<file path="src/rtl/flicker_link_pkg.sv">
// flicker_link_pkg: shared widths and TX state encoding for the flicker word link
package flicker_link_pkg;
    localparam int BYTE_W = 8;
    localparam int WORD_W = 32;
    typedef enum logic [1:0] {IDLE, SEND, WAIT_ACK} tx_state_e;
endpackage

</file>
<file path="src/rtl/flicker_sync.sv">
// flicker_sync: optional 2-flop synchroniser for one flicker input (FLICKER_SYNC_EN)
module flicker_sync (
    input  logic clk,
    input  logic rst_n,
    input  logic d_i,
    output logic q_o
);
`ifdef FLICKER_SYNC_EN
    logic [1:0] sync_q;
    // Two-stage capture of an asynchronous toggle level
    always_ff @(posedge clk or negedge rst_n)
        if (!rst_n) sync_q <= '0;
        else        sync_q <= {sync_q[0], d_i};
    assign q_o = sync_q[1];
`else
    logic unused_clk_rst;
    assign unused_clk_rst = clk ^ rst_n;
    assign q_o = d_i;
`endif
endmodule

</file>
<file path="src/rtl/pulpino_flicker_word_link.sv">
// pulpino_flicker_word_link: byte toggle-handshake <-> 32-bit word valid/ready bridge (FLICKER_SYNC_EN adds input synchronisers)
module pulpino_flicker_word_link
    import flicker_link_pkg::*;
#(
    parameter int BYTES_PER_WORD = 4,
    parameter int RX_TIMEOUT     = 1024
) (
    input  logic        clk,
    input  logic        rst_n,
    input  logic [7:0]  rx_data_i,
    input  logic        rx_write_flicker_i,
    output logic        rx_read_flicker_o,
    output logic [31:0] rx_word_o,
    output logic        rx_valid_o,
    input  logic        rx_ready_i,
    output logic        rx_timeout_o,
    input  logic [31:0] tx_word_i,
    input  logic        tx_valid_i,
    output logic        tx_ready_o,
    output logic [7:0]  tx_data_o,
    output logic        tx_write_flicker_o,
    input  logic        tx_read_flicker_i
);
    localparam int W  = BYTES_PER_WORD * BYTE_W;
    localparam int CW = BYTES_PER_WORD > 1 ? $clog2(BYTES_PER_WORD) : 1;
    localparam int TW = $clog2(RX_TIMEOUT);

    logic          rx_flk, tx_flk;
    logic          rx_seen_q, rx_ack_q, rx_valid_q, rx_tmo_pulse_q;
    logic [CW-1:0] rx_cnt_q;
    logic [TW-1:0] rx_tmo_q;
    logic [W-1:0]  rx_buf_q, rx_buf_d, rx_word_q;
    logic          rx_accept, rx_last, rx_expire;

    tx_state_e     tx_state_q;
    logic [W-1:0]  tx_sh_q;
    logic [CW-1:0] tx_idx_q;
    logic [7:0]    tx_data_q;
    logic          tx_wf_q, tx_ready_q;

    flicker_sync u_rx_sync (.clk(clk), .rst_n(rst_n), .d_i(rx_write_flicker_i), .q_o(rx_flk));
    flicker_sync u_tx_sync (.clk(clk), .rst_n(rst_n), .d_i(tx_read_flicker_i),  .q_o(tx_flk));

    // A byte is taken only when the output word slot is free or being drained this cycle
    assign rx_accept = (rx_flk != rx_seen_q) && (!rx_valid_q || rx_ready_i);
    assign rx_last   = rx_cnt_q == CW'(BYTES_PER_WORD - 1);
    assign rx_expire = !rx_accept && rx_cnt_q != '0 && rx_tmo_q == TW'(RX_TIMEOUT - 1);

    // Partial word with the incoming byte dropped into its lane
    always_comb begin
        rx_buf_d = rx_buf_q;
        rx_buf_d[int'(rx_cnt_q)*BYTE_W +: BYTE_W] = rx_data_i;
    end

    // RX: capture, ack toggle, word completion, idle timeout
    always_ff @(posedge clk or negedge rst_n) begin
        if (!rst_n) begin
            rx_seen_q      <= 1'b0;
            rx_ack_q       <= 1'b0;
            rx_valid_q     <= 1'b0;
            rx_tmo_pulse_q <= 1'b0;
            rx_cnt_q       <= '0;
            rx_tmo_q       <= '0;
            rx_buf_q       <= '0;
            rx_word_q      <= '0;
        end else begin
            rx_tmo_pulse_q <= rx_expire;
            if (rx_accept) begin
                rx_buf_q  <= rx_buf_d;
                rx_seen_q <= rx_flk;
                rx_ack_q  <= ~rx_ack_q;
                rx_tmo_q  <= '0;
                rx_cnt_q  <= rx_last ? '0 : rx_cnt_q + 1'b1;
            end else if (rx_expire) begin
                rx_cnt_q <= '0;
                rx_tmo_q <= '0;
            end else if (rx_cnt_q != '0) begin
                rx_tmo_q <= rx_tmo_q + 1'b1;
            end
            if (rx_accept && rx_last) begin
                rx_word_q  <= rx_buf_d;
                rx_valid_q <= 1'b1;
            end else if (rx_ready_i) begin
                rx_valid_q <= 1'b0;
            end
        end
    end

    // TX FSM: load word, present byte, toggle, wait for matching ack level
    always_ff @(posedge clk or negedge rst_n) begin
        if (!rst_n) begin
            tx_state_q <= IDLE;
            tx_sh_q    <= '0;
            tx_idx_q   <= '0;
            tx_data_q  <= '0;
            tx_wf_q    <= 1'b0;
            tx_ready_q <= 1'b0;
        end else begin
            case (tx_state_q)
                IDLE:
                    if (tx_valid_i && tx_ready_q) begin
                        tx_sh_q    <= tx_word_i >> BYTE_W;
                        tx_data_q  <= tx_word_i[BYTE_W-1:0];
                        tx_idx_q   <= '0;
                        tx_ready_q <= 1'b0;
                        tx_state_q <= SEND;
                    end else begin
                        tx_ready_q <= 1'b1;
                    end
                SEND: begin
                    tx_wf_q    <= ~tx_wf_q;
                    tx_state_q <= WAIT_ACK;
                end
                WAIT_ACK:
                    if (tx_flk == tx_wf_q) begin
                        if (tx_idx_q == CW'(BYTES_PER_WORD - 1)) begin
                            tx_ready_q <= 1'b1;
                            tx_state_q <= IDLE;
                        end else begin
                            tx_idx_q   <= tx_idx_q + 1'b1;
                            tx_data_q  <= tx_sh_q[BYTE_W-1:0];
                            tx_sh_q    <= tx_sh_q >> BYTE_W;
                            tx_state_q <= SEND;
                        end
                    end
                default: tx_state_q <= IDLE;
            endcase
        end
    end

    assign rx_read_flicker_o  = rx_ack_q;
    assign rx_word_o          = rx_word_q;
    assign rx_valid_o         = rx_valid_q;
    assign rx_timeout_o       = rx_tmo_pulse_q;
    assign tx_ready_o         = tx_ready_q;
    assign tx_data_o          = tx_data_q;
    assign tx_write_flicker_o = tx_wf_q;
endmodule

</file>
<file path="config.mk">
export PLATFORM = ihp-sg13g2
export DESIGN_NAME = pulpino_flicker_word_link
export DESIGN_NICKNAME = d
export VERILOG_FILES = /design/src/rtl/flicker_link_pkg.sv /design/src/rtl/flicker_sync.sv /design/src/rtl/pulpino_flicker_word_link.sv
export SDC_FILE = /design/constraint.sdc
export NUM_CORES = 1
export LEC_CHECK = 0
export BUFFER_PORTS_ARGS = -buffer_cell sg13g2_buf_4
export CORE_MARGIN = 30
export CORE_UTILIZATION = 51
export CTS_BUF_LIST = sg13g2_buf_4 sg13g2_buf_8
export CTS_CLUSTER_SIZE = 7
export DETAILED_ROUTE_END_ITERATION = 10
export PLACE_DENSITY = 0.91
export SETUP_SLACK_MARGIN = 0.3
export SLEW_MARGIN = 5
export SYNTH_ARGS = -nofsm -noshare
export SYNTH_HDL_FRONTEND = slang
export SYNTH_SLANG_ARGS = --single-unit
</file>
<file path="constraint.sdc">
create_clock -name clk -period 1 [get_ports clk]
set_input_delay 0.2 -clock clk [delete_from_list [all_inputs] [get_ports clk]]
set_output_delay 0.2 -clock clk [all_outputs]
set_load 0.1 [all_outputs]
</file>
; ---- Yosys cells after proc, flatten, opt, wreduce, memory -nomap -nowiden
; Index checks and enable logic that the tools add are counted.
[op_classes]
n_addsub = 4
eq_ne = 11
n_shift = 2
mux = 29
bitwise = 2
reduce_logical = 17
[ops]
columns = op, count
row1 = $mux 32, 3
row2 = $pmux 32 s2, 1
row3 = $neg 5->33, 1
row4 = $shift 8x33->32 const A, 1
row5 = $shiftx 8x33->32, 1
row6 = $bwmux 32, 1
row7 = $mux 10, 3
row8 = $mux 8, 3
row9 = $mux 2, 8
row10 = $pmux 8 s2, 1
row11 = $add 10x1->10 const B, 1
row12 = $eq 10x10->1 const B, 1
row13 = $ne 2x2->1 const B, 4
row14 = $reduce_bool 2->1, 4
row15 = $eq 2x2->1 const B, 3
row16 = $mux 1, 6
row17 = $pmux 2 s3, 1
row18 = $logic_and 1x1->1, 5
row19 = $add 2x1->2 const B, 2
row20 = $pmux 2 s2, 1
row21 = $reduce_and 4->1, 1
row22 = $reduce_and 3->1, 1
row23 = $reduce_bool 3->1, 1
row24 = $eq 2x1->1 const B, 1
row25 = 8 further kinds, 10
[word_totals]
register_bits = 126
out_inout_bits = 45
elab_cells = 79

; ---- Depth between registers and ports, before layout
; Gate-level depths: netlist of run 1.
[logic_depth]
ltp_word = 8
depth_mapped = 7
ltp_nobuf = 4

; ---- Cells and area by module
; From an unflattened synthesis of run 1, not the netlist that was laid out.
[hier_totals]
cells_unflattened = 343
area_unflattened_um2 = 8513.2
[modules_own_cells]
columns = module, instances, cells_per_inst, area_per_inst_um2, seq_area_each_um2
row1 = pulpino_flicker_word_link, 1, 341, 8498.6, 5388.8
row2 = flicker_sync, 2, 1, 7.3, 0.0

; ---- Least setup slack after synthesis of run 1
; No wires, ideal clock.
[synth_timing]
kind = register -> register
start = reg tx_wf_q (netlist: tx_write_flicker_o)
end = reg tx_data_q[3] (netlist: tx_data_o[3])
setup_ns = 0.126
t_arrival_ns = 1.254
t_required_ns = 0.874
setup_slack_ns = -0.380
stages_incl_launch_ff = 7
n_path_buf = 2
cell_sequence = dfrbpq_1 -> xor2_1 -> nor2_2 -> a21o_1 -> buf_4 -> buf_8 -> mux2_1
[synth_between]
elab_chain_cells = 3
[synth_lines]
columns = element, line_no
row1 = start: declaration, pulpino_flicker_word_link.sv:39  ; logic tx_wf_q, tx_ready_q;
row2 = start signal: assignment, pulpino_flicker_word_link.sv:111  ; tx_wf_q <= ~tx_wf_q;
row3 = $eq 1x1->1, pulpino_flicker_word_link.sv:115  ; if (tx_flk == tx_wf_q) begin
row4 = $ne 2x2->1 (no line), -
row5 = $reduce_and 4->1 (no line), -
row6 = end signal: assignment, pulpino_flicker_word_link.sv:103  ; tx_data_q <= tx_word_i[BYTE_W-1:0];
row7 = end signal: assignment, pulpino_flicker_word_link.sv:121  ; tx_data_q <= tx_sh_q[BYTE_W-1:0];
row8 = end: declaration, pulpino_flicker_word_link.sv:38  ; logic [7:0] tx_data_q;
; No other way between the ends.
; A chain may end at the register's enable or synchronous reset.

; ---- Worst setup path after layout of run 1
; Ends and elaborated chain as after synthesis.

==> results.sh, run 1 <==
export IMPL_max_slew_worst_pin_slew_ps=244.7
export IMPL_power_density_nw_per_um2=1841
export IMPL_drive_gt1_share_pct=41.75
export IMPL_area_delta_synth_final_pct=54.55
export IMPL_grt_pass1_wl_um=28600
export IMPL_clk_latency_ps=340
export IMPL_gr_total_overflow=0
export IMPL_syn_nets=386
export IMPL_start_kind="flop"
export IMPL_ys_ff_latch=110
export IMPL_tns_ps=-1304
export IMPL_dieHeight_um=189.1
export IMPL_gp_congestion=0.5134
export IMPL_first_pass_iters=4
export IMPL_critPathTopFamily="flip-flops"
export IMPL_synth_cell_area_um2=8504
export IMPL_syn_avg_cell_area_um2=25.01
export IMPL_wire_per_inst_um=37.24
export IMPL_violations="max-fanout violations, negative setup slack"
export IMPL_n_fill_cell=479
export IMPL_cp_required_ps=1210
export IMPL_status="finished, violations left"
export IMPL_crit_buf_inv=2
export IMPL_cp_max_fo=8
export IMPL_cpPeakStageDelay_ps=200
export IMPL_vias=3599
export IMPL_num_rows=34
export IMPL_cts_sinks=110
export IMPL_track_usage_pct=7.375
export IMPL_synth_seq_area_share_pct=63.37
export IMPL_grt_pass1_vias=3544
export IMPL_mostFrequentLayoutCells="mux2_1 (100), buf_1 (75), dfrbpq_1 (58)"
export IMPL_path_class="flop to flop"
export IMPL_ant_nets=0
export IMPL_dp_hpwl_um=12350
export IMPL_viasPerCell=6.314
export IMPL_htreeDepth=4
export IMPL_cts_root_buf="buf_4"
export IMPL_syn_instance_count=340
export IMPL_final_min_clock_period_ps=1062
export IMPL_crit_chain="xor2_1, nor2_2, a21o_2, buf_8, buf_16, mux2_1"
export IMPL_fp_coreArea_um2=16530
export IMPL_setup_ws_ps=-61.92
export IMPL_placed_area_um2=10160
export IMPL_port_buffer_count=90
export IMPL_worst_clock_skew_ps=10.01
export IMPL_yosys_warnings=1
export IMPL_drv_fanout=1
export IMPL_slew_viol_final=0
export IMPL_ios=91
export IMPL_path_clk_slew_ps=40
export IMPL_total_power_mw=24.20
export IMPL_routed_wl_um=21230
export IMPL_fin_area_um2=13140
export IMPL_die_w_um=189.1
export IMPL_rsz0062_at_grt="true"
export IMPL_drcViolationCount=0
export IMPL_cp_slowest_cell="dfrbpq_2"
export IMPL_hold_viol=0
export IMPL_maxCapViolations=0
export IMPL_cts_hold_buf=0
export IMPL_clockBufferDepth=2
export IMPL_cellLeakagePower_nw=393.3
export IMPL_max_slew_margin_pct=90.24
export IMPL_hold_path_class="input port to flop"
export IMPL_ir_worst_vdd_v=0.02671
export IMPL_synth_cell_types=26
export IMPL_initial_core_util_pct=51.44
export IMPL_final_nets=603
export IMPL_max_freq_mhz=941.7
export IMPL_grt_max_degree=17
export IMPL_end_kind="flop"
export IMPL_final_common_cell="mux2_1"
export IMPL_fin_crit_sh_pct=106.2
export IMPL_cts_tree="done"
export IMPL_drt_iter0_markers=210
export IMPL_arrival_ps=1270
export IMPL_diodes=0
export IMPL_cts_buffers=17
export IMPL_finalSetupViolations=50
export IMPL_n_tap_cell=0
export IMPL_antenna_found_initial=0
export IMPL_dieArea_um2=35770
==> metal layers <==
layer	wire, um	global-route usage, %	part of all wire, %	up-vias
Metal5	33	0	0.16	-
Metal2	13490	22.50	64	1782
Metal3	7009	8.523	33	90
Metal1	-	-	-	1724
Metal4	698	0.1357	3.3	3
==> worst min-delay path: cells and delay by family <==
| family | cells | cell delay [ps] |
|---|---|---|
| buffers and inverters | 1 | 60 |
| AOI/OAI and AO/OA | 1 | 50 |
| and+or+nand+nor | 1 | 40 |
==> worst paths after layout <==
path | start | to | slack [ps] | depth (start not counted)
worst max-delay path | tx_write_flicker_o | tx_data_o[3] | -60 | 6
worst min-delay path | tx_word_i[30] | tx_sh_q[22] | 50 | 3
worst max register to register | tx_write_flicker_o | tx_data_o[3] | -60 | 6
worst min register to register | tx_idx_q[1] | tx_idx_q[1] | 300 | 2
max in group asynchronous | rst_n | tx_sh_q[6] | 510 | 3
min in group asynchronous | rst_n | rx_buf_q[15] | 180 | 2
==> timing repair <==
item                       in CTS  in global routing
pin swaps                      12                 18
setup buffers                  43                 22
gates resized for setup       178                 41
setup endpoints to repair     153                154
==> logic make-up (layout without fill, tap and decap cells) <==
kind of cell	count (synthesis)	in the layout	share of synthesized area, %
simple gates	64	64	6.593
flops	110	110	63.37
xor+xnor	14	14	2.390
mux	100	100	21.34
buf+inv	31	261	4.032
compound gates	21	21	2.283
==> metrics by stage <==
| stage | hold slack (ps) | std cells | worst slack, ps | utilization [%] |
|---|---|---|---|---|
| global placement | 270.7 | 473 | -104.4 | 61.47 |
| detailed placement | 271.7 | 473 | -113.9 | 61.47 |
| CTS | 24.92 | 548 | 4.574 | 75.63 |
| finish | 46.19 | 570 | -61.92 | 79.50 |
| floorplan | 271.7 | 340 | -197.5 | - |
| global route | 26.27 | 570 | -115.1 | 79.50 |
==> synthesized netlist by cell type <==
library cell / instances / area share, %
or2_1: 2 / 0.21
nor2_1: 15 / 1.3
nand2b_1: 2 / 0.21
nand4_1: 2 / 0.26
a21oi_1: 2 / 0.21
nand2_2: 1 / 0.13
and3_1: 2 / 0.30
nor3_1: 5 / 0.53
nand3b_1: 1 / 0.15
a21o_1: 1 / 0.15
xnor2_1: 9 / 1.5
nor4_1: 5 / 0.64
buf_8: 8 / 2.2
nor2_2: 2 / 0.26
buf_4: 1 / 0.17
inv_1: 13 / 0.83
xor2_1: 5 / 0.85
buf_2: 2 / 0.21
nand2_1: 14 / 1.2
o21ai_1: 18 / 1.9
mux2_1: 100 / 21
and2_1: 1 / 0.11
dfrbpq_1: 110 / 63
buf_1: 7 / 0.60
nor2b_2: 1 / 0.15
nand3_1: 11 / 1.2
==> state kept, by name, summed over array words and instances (netlist names), 2 cells and up <==
register,cells
rx_tmo_q,10
tx_state_q,2
rx_buf_q,24
tx_sh_q,24
rx_word_o,32
tx_data_o,8
tx_idx_q,2
rx_cnt_q,2
==> power by group <==
group          total [mW]  switching (mW)  internal [mW]
Clock                2.40            1.14           1.25
Combinational        11.7            5.27           6.41
Sequential           10.1            1.23           8.89
Total                24.2            7.64           16.6
==> area by class of cell <==
type,count,area [um2],share of cell area [%]
clock buffers,17,391.9,2.982
clock inverters,15,81.65,0.6212
multi-input cells,199,2912,22.16
flip-flops and latches,110,5483,41.72
repair buffers,216,4204,31.99
inverters,13,70.76,0.5384
Power figures use the tool's default switching activity.
==> run 2, diff against run 1 <==
SYNTH_HIERARCHICAL = 1   (was unset)
==> run 2 against run 1 <==
The flow still finishes with violations (max-fanout violations, negative setup slack). Wire length rose by 11%. Count of clock-buffer cells in the layout unchanged. Total power increased by 1.6%. Critical endpoint is now tx_sh_q[13]. Highest routed layer is now Metal4.
==> results.sh, run 2 <==
export IMPL_min_from="tx_word_i[24]"
export IMPL_rsz0062_at_grt="true"
export IMPL_synth_top_cell_by_area="dfrbpq_1"
export IMPL_synth_seq_area_share_pct=63.30
export IMPL_dieHeight_um=189.2
export IMPL_hold_path_class="input port to flop"
export IMPL_path_class="flop to flop"
export IMPL_gp_congestion=0.5235
export IMPL_routed_wl_um=23530
export IMPL_cts_hold_buf=0
export IMPL_synth_cell_types=25
export IMPL_cpPeakStageDelay_ps=200
export IMPL_grt_pass1_vias=3760
export IMPL_mostFrequentLayoutCells="mux2_1 (99), buf_1 (84), dfrbpq_1 (62)"
export IMPL_syn_avg_cell_area_um2=24.82
export IMPL_drt_iter0_markers=341
export IMPL_violations="max-fanout violations, negative setup slack"
export IMPL_synth_flop_cell="dfrbpq_1"
export IMPL_power_density_nw_per_um2=1837
export IMPL_cp_slowest_cell="dfrbpq_2"
export IMPL_initial_core_util_pct=51.49
export IMPL_multi_input_area_um2=2908
export IMPL_diodes=0
export IMPL_antenna_found_initial=0
export IMPL_grt_max_degree=17
export IMPL_cp_max_fo=8
export IMPL_reg2reg_to="tx_sh_q[13]"
export IMPL_final_min_clock_period_ps=1096
export IMPL_critPathTopFamily="buffers and inverters"
export IMPL_largest_reg_flops=32
export IMPL_fp_coreArea_um2=16530
export IMPL_end_kind="flop"
export IMPL_ys_ff_latch=110
export IMPL_switching_power_mw=7.907
export IMPL_dieArea_um2=35800
export IMPL_synthTopCellsByArea="dfrbpq_1 (63%), mux2_1 (21%), o21ai_1 (2.0%), buf_8 (1.9%), xnor2_1 (1.7%)"
export IMPL_setup_ws_ps=-95.61
export IMPL_synth_top_area_share_pct=63.30
export IMPL_worst_clock_skew_ps=7.889
export IMPL_regArea_um2=5476
export IMPL_cts_buffers=17
export IMPL_ir_worst_vdd_v=0.01295
export IMPL_wire_per_inst_um=40.01
export IMPL_min_to="tx_sh_q[16]"
export IMPL_startpoint="tx_write_flicker_o"
export IMPL_cts_root_buf="buf_4"
export IMPL_cellLeakagePower_nw=384.2
export IMPL_htreeDepth=4
export IMPL_min_path_cells=3
export IMPL_n_tap_cell=0
export IMPL_gr_total_overflow=0
export IMPL_path_clk_slew_ps=40
export IMPL_p_comb_share_pct=48.8
export IMPL_ant_nets=0
export IMPL_clk_latency_ps=340
export IMPL_syn_nets=389
export IMPL_viasPerCell=6.537
export IMPL_finalSetupViolations=87
export IMPL_syn_instance_count=343
export IMPL_yosysMostFrequentCell="dfrbpq_1"
export IMPL_clockBufferDepth=2
export IMPL_hold_viol=0
export IMPL_slew_viol_final=0
export IMPL_cp_required_ps=1210
export IMPL_max_freq_mhz=912.7
export IMPL_drv_fanout=1
export IMPL_first_pass_iters=4
export IMPL_dr_wl_metal4_um=1457
export IMPL_drive_gt1_share_pct=40.99
export IMPL_r2r_start="tx_write_flicker_o"
export IMPL_intPower_mw=16.68
export IMPL_dp_hpwl_um=12360
export IMPL_crit_buf_inv=2
export IMPL_max_slew_worst_pin_slew_ps=214.9
export IMPL_crit_chain="xor2_1, nor2_2, a21o_1, buf_8, buf_16, mux2_1"
export IMPL_port_buffer_count=90
export IMPL_start_kind="flop"
export IMPL_n_fill_cell=450
export IMPL_arrival_ps=1310
export IMPL_ios=91
export IMPL_hold_ws_ps=25.85
export IMPL_total_power_mw=24.59
export IMPL_dr_wl_metal3_um=7419
export IMPL_fin_crit_sh_pct=109.6
export IMPL_cts_tree="done"
export IMPL_track_usage_pct=7.987
export IMPL_final_common_cell="mux2_1"
export IMPL_die_w_um=189.2
export IMPL_cts_sinks=110
export IMPL_maxCapViolations=0
export IMPL_vias=3844
export IMPL_yosys_warnings=5
export IMPL_reg2regPathDepth=6
export IMPL_synth_common_cells="dfrbpq_1 (110), mux2_1 (99), o21ai_1 (19)"
export IMPL_utilization_pct=80.96
export IMPL_wl_metal2_um=14650
export IMPL_place_ws_ps=-60.75
export IMPL_final_nets=621
export IMPL_p_sw_share_pct=32.16
export IMPL_area_delta_synth_final_pct=57.22
export IMPL_grt_pass1_wl_um=31330
export IMPL_status="finished, violations left"
export IMPL_seqPwrFrac_pct=41.1
export IMPL_synth_cell_area_um2=8513
export IMPL_max_slew_margin_pct=91.43
export IMPL_num_rows=34
export IMPL_r2r_slack_ps=-100
export IMPL_clockPowerShare_pct=10.1
export IMPL_tns_ps=-3887
export IMPL_drcViolationCount=0
run 2: cell count changes in the layout (fill, tap and decap cells not counted), moves of 3 or more:
| cell | before | now |
|---|---|---|
| nand2_2 | 5 | 2 |
| dfrbpq_2 | 52 | 48 |
| dfrbpq_1 | 58 | 62 |
| buf_8 | 43 | 38 |
| buf_16 | 47 | 52 |
| nor2_2 | 6 | 12 |
| buf_1 | 75 | 84 |
| nor2_1 | 11 | 8 |
| buf_2 | 15 | 23 |
run 2: power by group through the flow:
| stage | combinational [mW] | clock [mW] | sequential [mW] |
|---|---|---|---|
| floorplan | 2.92 | 0 | 12.2 |
| global placement | 7.73 | 0 | 9.48 |
| detailed placement | 7.89 | 0 | 9.53 |
| CTS | 10.9 | 2.40 | 9.92 |
| global route | 12.4 | 2.63 | 10.2 |
| finish | 12.0 | 2.48 | 10.1 |
run 2: kinds of logic after synthesis:
family                 count (synthesis)  synth area share (%)
multiplexers                          99                 21.10
XOR/XNOR                              14                 2.387
AND/OR/NAND/NOR                       64                 6.650
flip-flops                           110                 63.30
AO/OA/AOI/OAI                         22                 2.387
buffers and inverters                 34                 4.177
run 2: cell type report:
| class | count | share of cell area (%) |
|---|---|---|
| sequential | 110 | 40.91 |
| timing repair buffer | 233 | 33.25 |
| multi-input combinational | 199 | 21.73 |
| clock buffer | 17 | 2.928 |
| clock inverter | 15 | 0.6100 |
| inverter | 14 | 0.5693 |
run 2: worst max path at each step:
stage | cells after the start | endpoint | slack (ps)
floorplan | 6 | rx_word_o[10] | -170
global placement | 7 | rx_word_o[3] | -50
detailed placement | 7 | rx_word_o[15] | -60
CTS | 6 | rx_buf_q[14] | 10
global route | 6 | rx_buf_q[8] | -140
finish | 6 | tx_sh_q[13] | -100
run 2: worst reg2reg max path: cells and delay by family, from the launching register on:
family | cells | stage delay, ps
AO/OA/AOI/OAI | 1 | 130
XOR/XNOR | 1 | 200
buffers and inverters | 2 | 210
flip-flops | 1 | 200
multiplexers | 1 | 160
AND/OR/NAND/NOR | 1 | 70
run 2: what timing repair did:
item / CTS / global route
gates resized for setup: 156 / 44
setup buffers: 57 / 21
endpoints found under the setup margin: 153 / 154
pin swaps: 12 / 9
run 2: layer usage:
layer   track usage, %  up-vias  part of all wire [%]
Metal5               0        -                     0
Metal4          0.1974        0                   6.2
Metal3           9.184      191                    32
Metal2           24.37     1890                    62
Metal1               -     1763                     -
run 2: stage by stage:
stage	cells	area, um2
floorplan	343	8629
global placement	478	10360
detailed placement	478	10360
CTS	567	12820
global route	588	13380
finish	588	13380
==> run 3, diff against run 2 <==
--- a/config.mk
+++ b/config.mk
@@ -13,5 +13,4 @@
 export DETAILED_ROUTE_END_ITERATION = 10
 export PLACE_DENSITY = 0.91
-export SETUP_SLACK_MARGIN = 0.3
 export SLEW_MARGIN = 5
 export SYNTH_ARGS = -nofsm -noshare
==> constraint.sdc (replaced) <==
create_clock -name clk -period 1 [get_ports clk]
set_input_delay 0.2 -clock clk [delete_from_list [all_inputs] [get_ports clk]]
set_output_delay 0.2 -clock clk [all_outputs]
set_load 0.01 [all_outputs]
==> run 3 against run 2 <==
The run still ends with max-fanout violations, negative setup slack unresolved. Sequential power decreased by 7%. Die area unchanged. Design area decreased by 16%. Setup slack improved by 66 ps. Combinational power decreased by 53%.
==> results.sh, run 3 (synthesis gave the netlist of run 2 again) <==
export IMPL_start_kind="flop"
export IMPL_worst_clock_skew_ps=4.671
export IMPL_drive_gt1_share_pct=33.07
export IMPL_rsz0062_at_grt="true"
export IMPL_ant_nets=0
export IMPL_gr_total_overflow=0
export IMPL_maxCapViolations=0
export IMPL_path_class="flop to flop"
export IMPL_dieArea_um2=35800
export IMPL_max_slew_margin_pct=90.59
export IMPL_end_kind="flop"
export IMPL_fin_cells=511
export IMPL_htreeDepth=4
export IMPL_clk_latency_ps=330
export IMPL_routed_wl_um=15760
export IMPL_tns_ps=-474.2
export IMPL_max_freq_mhz=971.5
export IMPL_arrival_ps=1240
export IMPL_drt_iter0_markers=188
export IMPL_cp_max_fo=6
export IMPL_power_density_nw_per_um2=1536
export IMPL_wire_per_inst_um=30.85
export IMPL_final_min_clock_period_ps=1029
export IMPL_initial_core_util_pct=51.49
export IMPL_cts_sinks=110
export IMPL_gp_congestion=0.5236
export IMPL_violations="max-fanout violations, negative setup slack"
export IMPL_placed_cells=483
export IMPL_antenna_found_initial=0
export IMPL_mostFrequentLayoutCells="dfrbpq_1 (107), mux2_1 (99), buf_4 (93)"
export IMPL_slew_viol_final=0
export IMPL_cellLeakagePower_nw=446.2
export IMPL_cts_hold_buf=0
export IMPL_hold_viol=0
export IMPL_viasPerCell=5.992
export IMPL_grt_pass1_wl_um=23460
export IMPL_cts_root_buf="buf_4"
export IMPL_drv_fanout=1
export IMPL_finalSetupViolations=23
export IMPL_grt_pass1_vias=3224
export IMPL_dp_hpwl_um=12500
export IMPL_largest_reg_flops=32
export IMPL_n_tap_cell=0
export IMPL_dieHeight_um=189.2
export IMPL_final_nets=557
export IMPL_setup_ws_ps=-29.30
export IMPL_vias=3062
export IMPL_ios=91
export IMPL_final_common_cell="dfrbpq_1"
export IMPL_area_delta_synth_final_pct=31.61
export IMPL_diodes=0
export IMPL_first_pass_iters=4
export IMPL_track_usage_pct=5.815
export IMPL_hold_path_class="input port to flop"
export IMPL_cts_tree="done"
export IMPL_cp_required_ps=1210
export IMPL_status="finished, violations left"
export IMPL_utilization_pct=67.77
export IMPL_path_clk_slew_ps=40
export IMPL_cts_buffers=17
export IMPL_die_w_um=189.2
export IMPL_total_power_mw=17.20
export IMPL_max_slew_worst_pin_slew_ps=236.0
export IMPL_num_rows=34
export IMPL_fin_crit_sh_pct=102.9
export IMPL_ir_worst_vdd_v=0.01428
export IMPL_grt_max_degree=17
export IMPL_n_fill_cell=682
export IMPL_drcViolationCount=0
export IMPL_clockBufferDepth=2
export IMPL_port_buffer_count=90
export IMPL_fp_coreArea_um2=16530
-- run 3: cell types whose count changed in the layout (fill, tap and decap cells not counted), moves of 8 or more --
cell,delta
nor2_1,+8
dfrbpq_1,+45
nor2_2,-8
dfrbpq_2,-45
buf_1,-55
buf_16,-45
inv_1,-13
buf_4,+40
-- run 3: metrics by stage --
step | instance area (um2) | setup slack, ps | hold WS [ps]
2_1_floorplan | 8711 | -116.6 | 271.7
3_3_place_gp | 10270 | -85.09 | 270.1
3_5_place_dp | 10270 | -177.6 | 272.3
4_1_cts | 10770 | -19.50 | 19.50
5_1_grt | 11200 | -88.46 | 12.44
6_report | 11200 | -29.30 | 33.55
-- run 3: area by class of cell --
cell class	instances	area, um2	share of cell area, %
Sequential cell	110	5394	48.15
Multi-Input combinational cell	199	2791	24.91
Timing Repair Buffer	169	2540	22.67
Clock buffer	17	391.9	3.498
Inverter	14	76.20	0.6802
Clock inverter	2	10.89	0.09717
-- run 3: final timing paths --
kind / slack [ps] / from / end / cells after the start
setup / recovery: -30 / tx_state_q[0] / tx_data_o[6] / 6
hold / removal: 30 / tx_word_i[25] / tx_sh_q[17] / 3
setup reg to reg: -30 / tx_state_q[0] / tx_data_o[6] / 6
hold reg to reg: 280 / rx_read_flicker_o / rx_read_flicker_o / 1
max in group asynchronous: 510 / rst_n / rx_buf_q[7] / 3
min in group asynchronous: 180 / rst_n / rx_buf_q[9] / 2
-- run 3: where the power goes --
part / switching (mW) / internal (mW)
combinational: 1.89 / 3.71
sequential: 0.725 / 8.70
clock: 0.965 / 1.21
total: 3.58 / 13.6
-- run 3: what timing repair did --
item | 4_1_cts | 5_1_grt
setup endpoints to repair | 59 | 88
setup buffers | 4 | 7
gates resized for setup | 15 | 42
pin swaps | 5 | 6
-- run 3: per-layer routing --
| metal | routed length [um] | vias up | global-route usage (%) |
|---|---|---|---|
| Metal4 | 280 | 0 | 0.1357 |
| Metal5 | 0 | - | 0 |
| Metal2 | 9842 | 1403 | 16.45 |
| Metal3 | 5640 | 39 | 7.698 |
| Metal1 | - | 1620 | - |
-- run 3: critical path, cell delays in order (launching register included) --
cell and delay (ps):
dfrbpq_2 200, nand2b_2 130, nor2_2 80, a21o_2 170, buf_8 110, buf_16 70
mux2_1 150
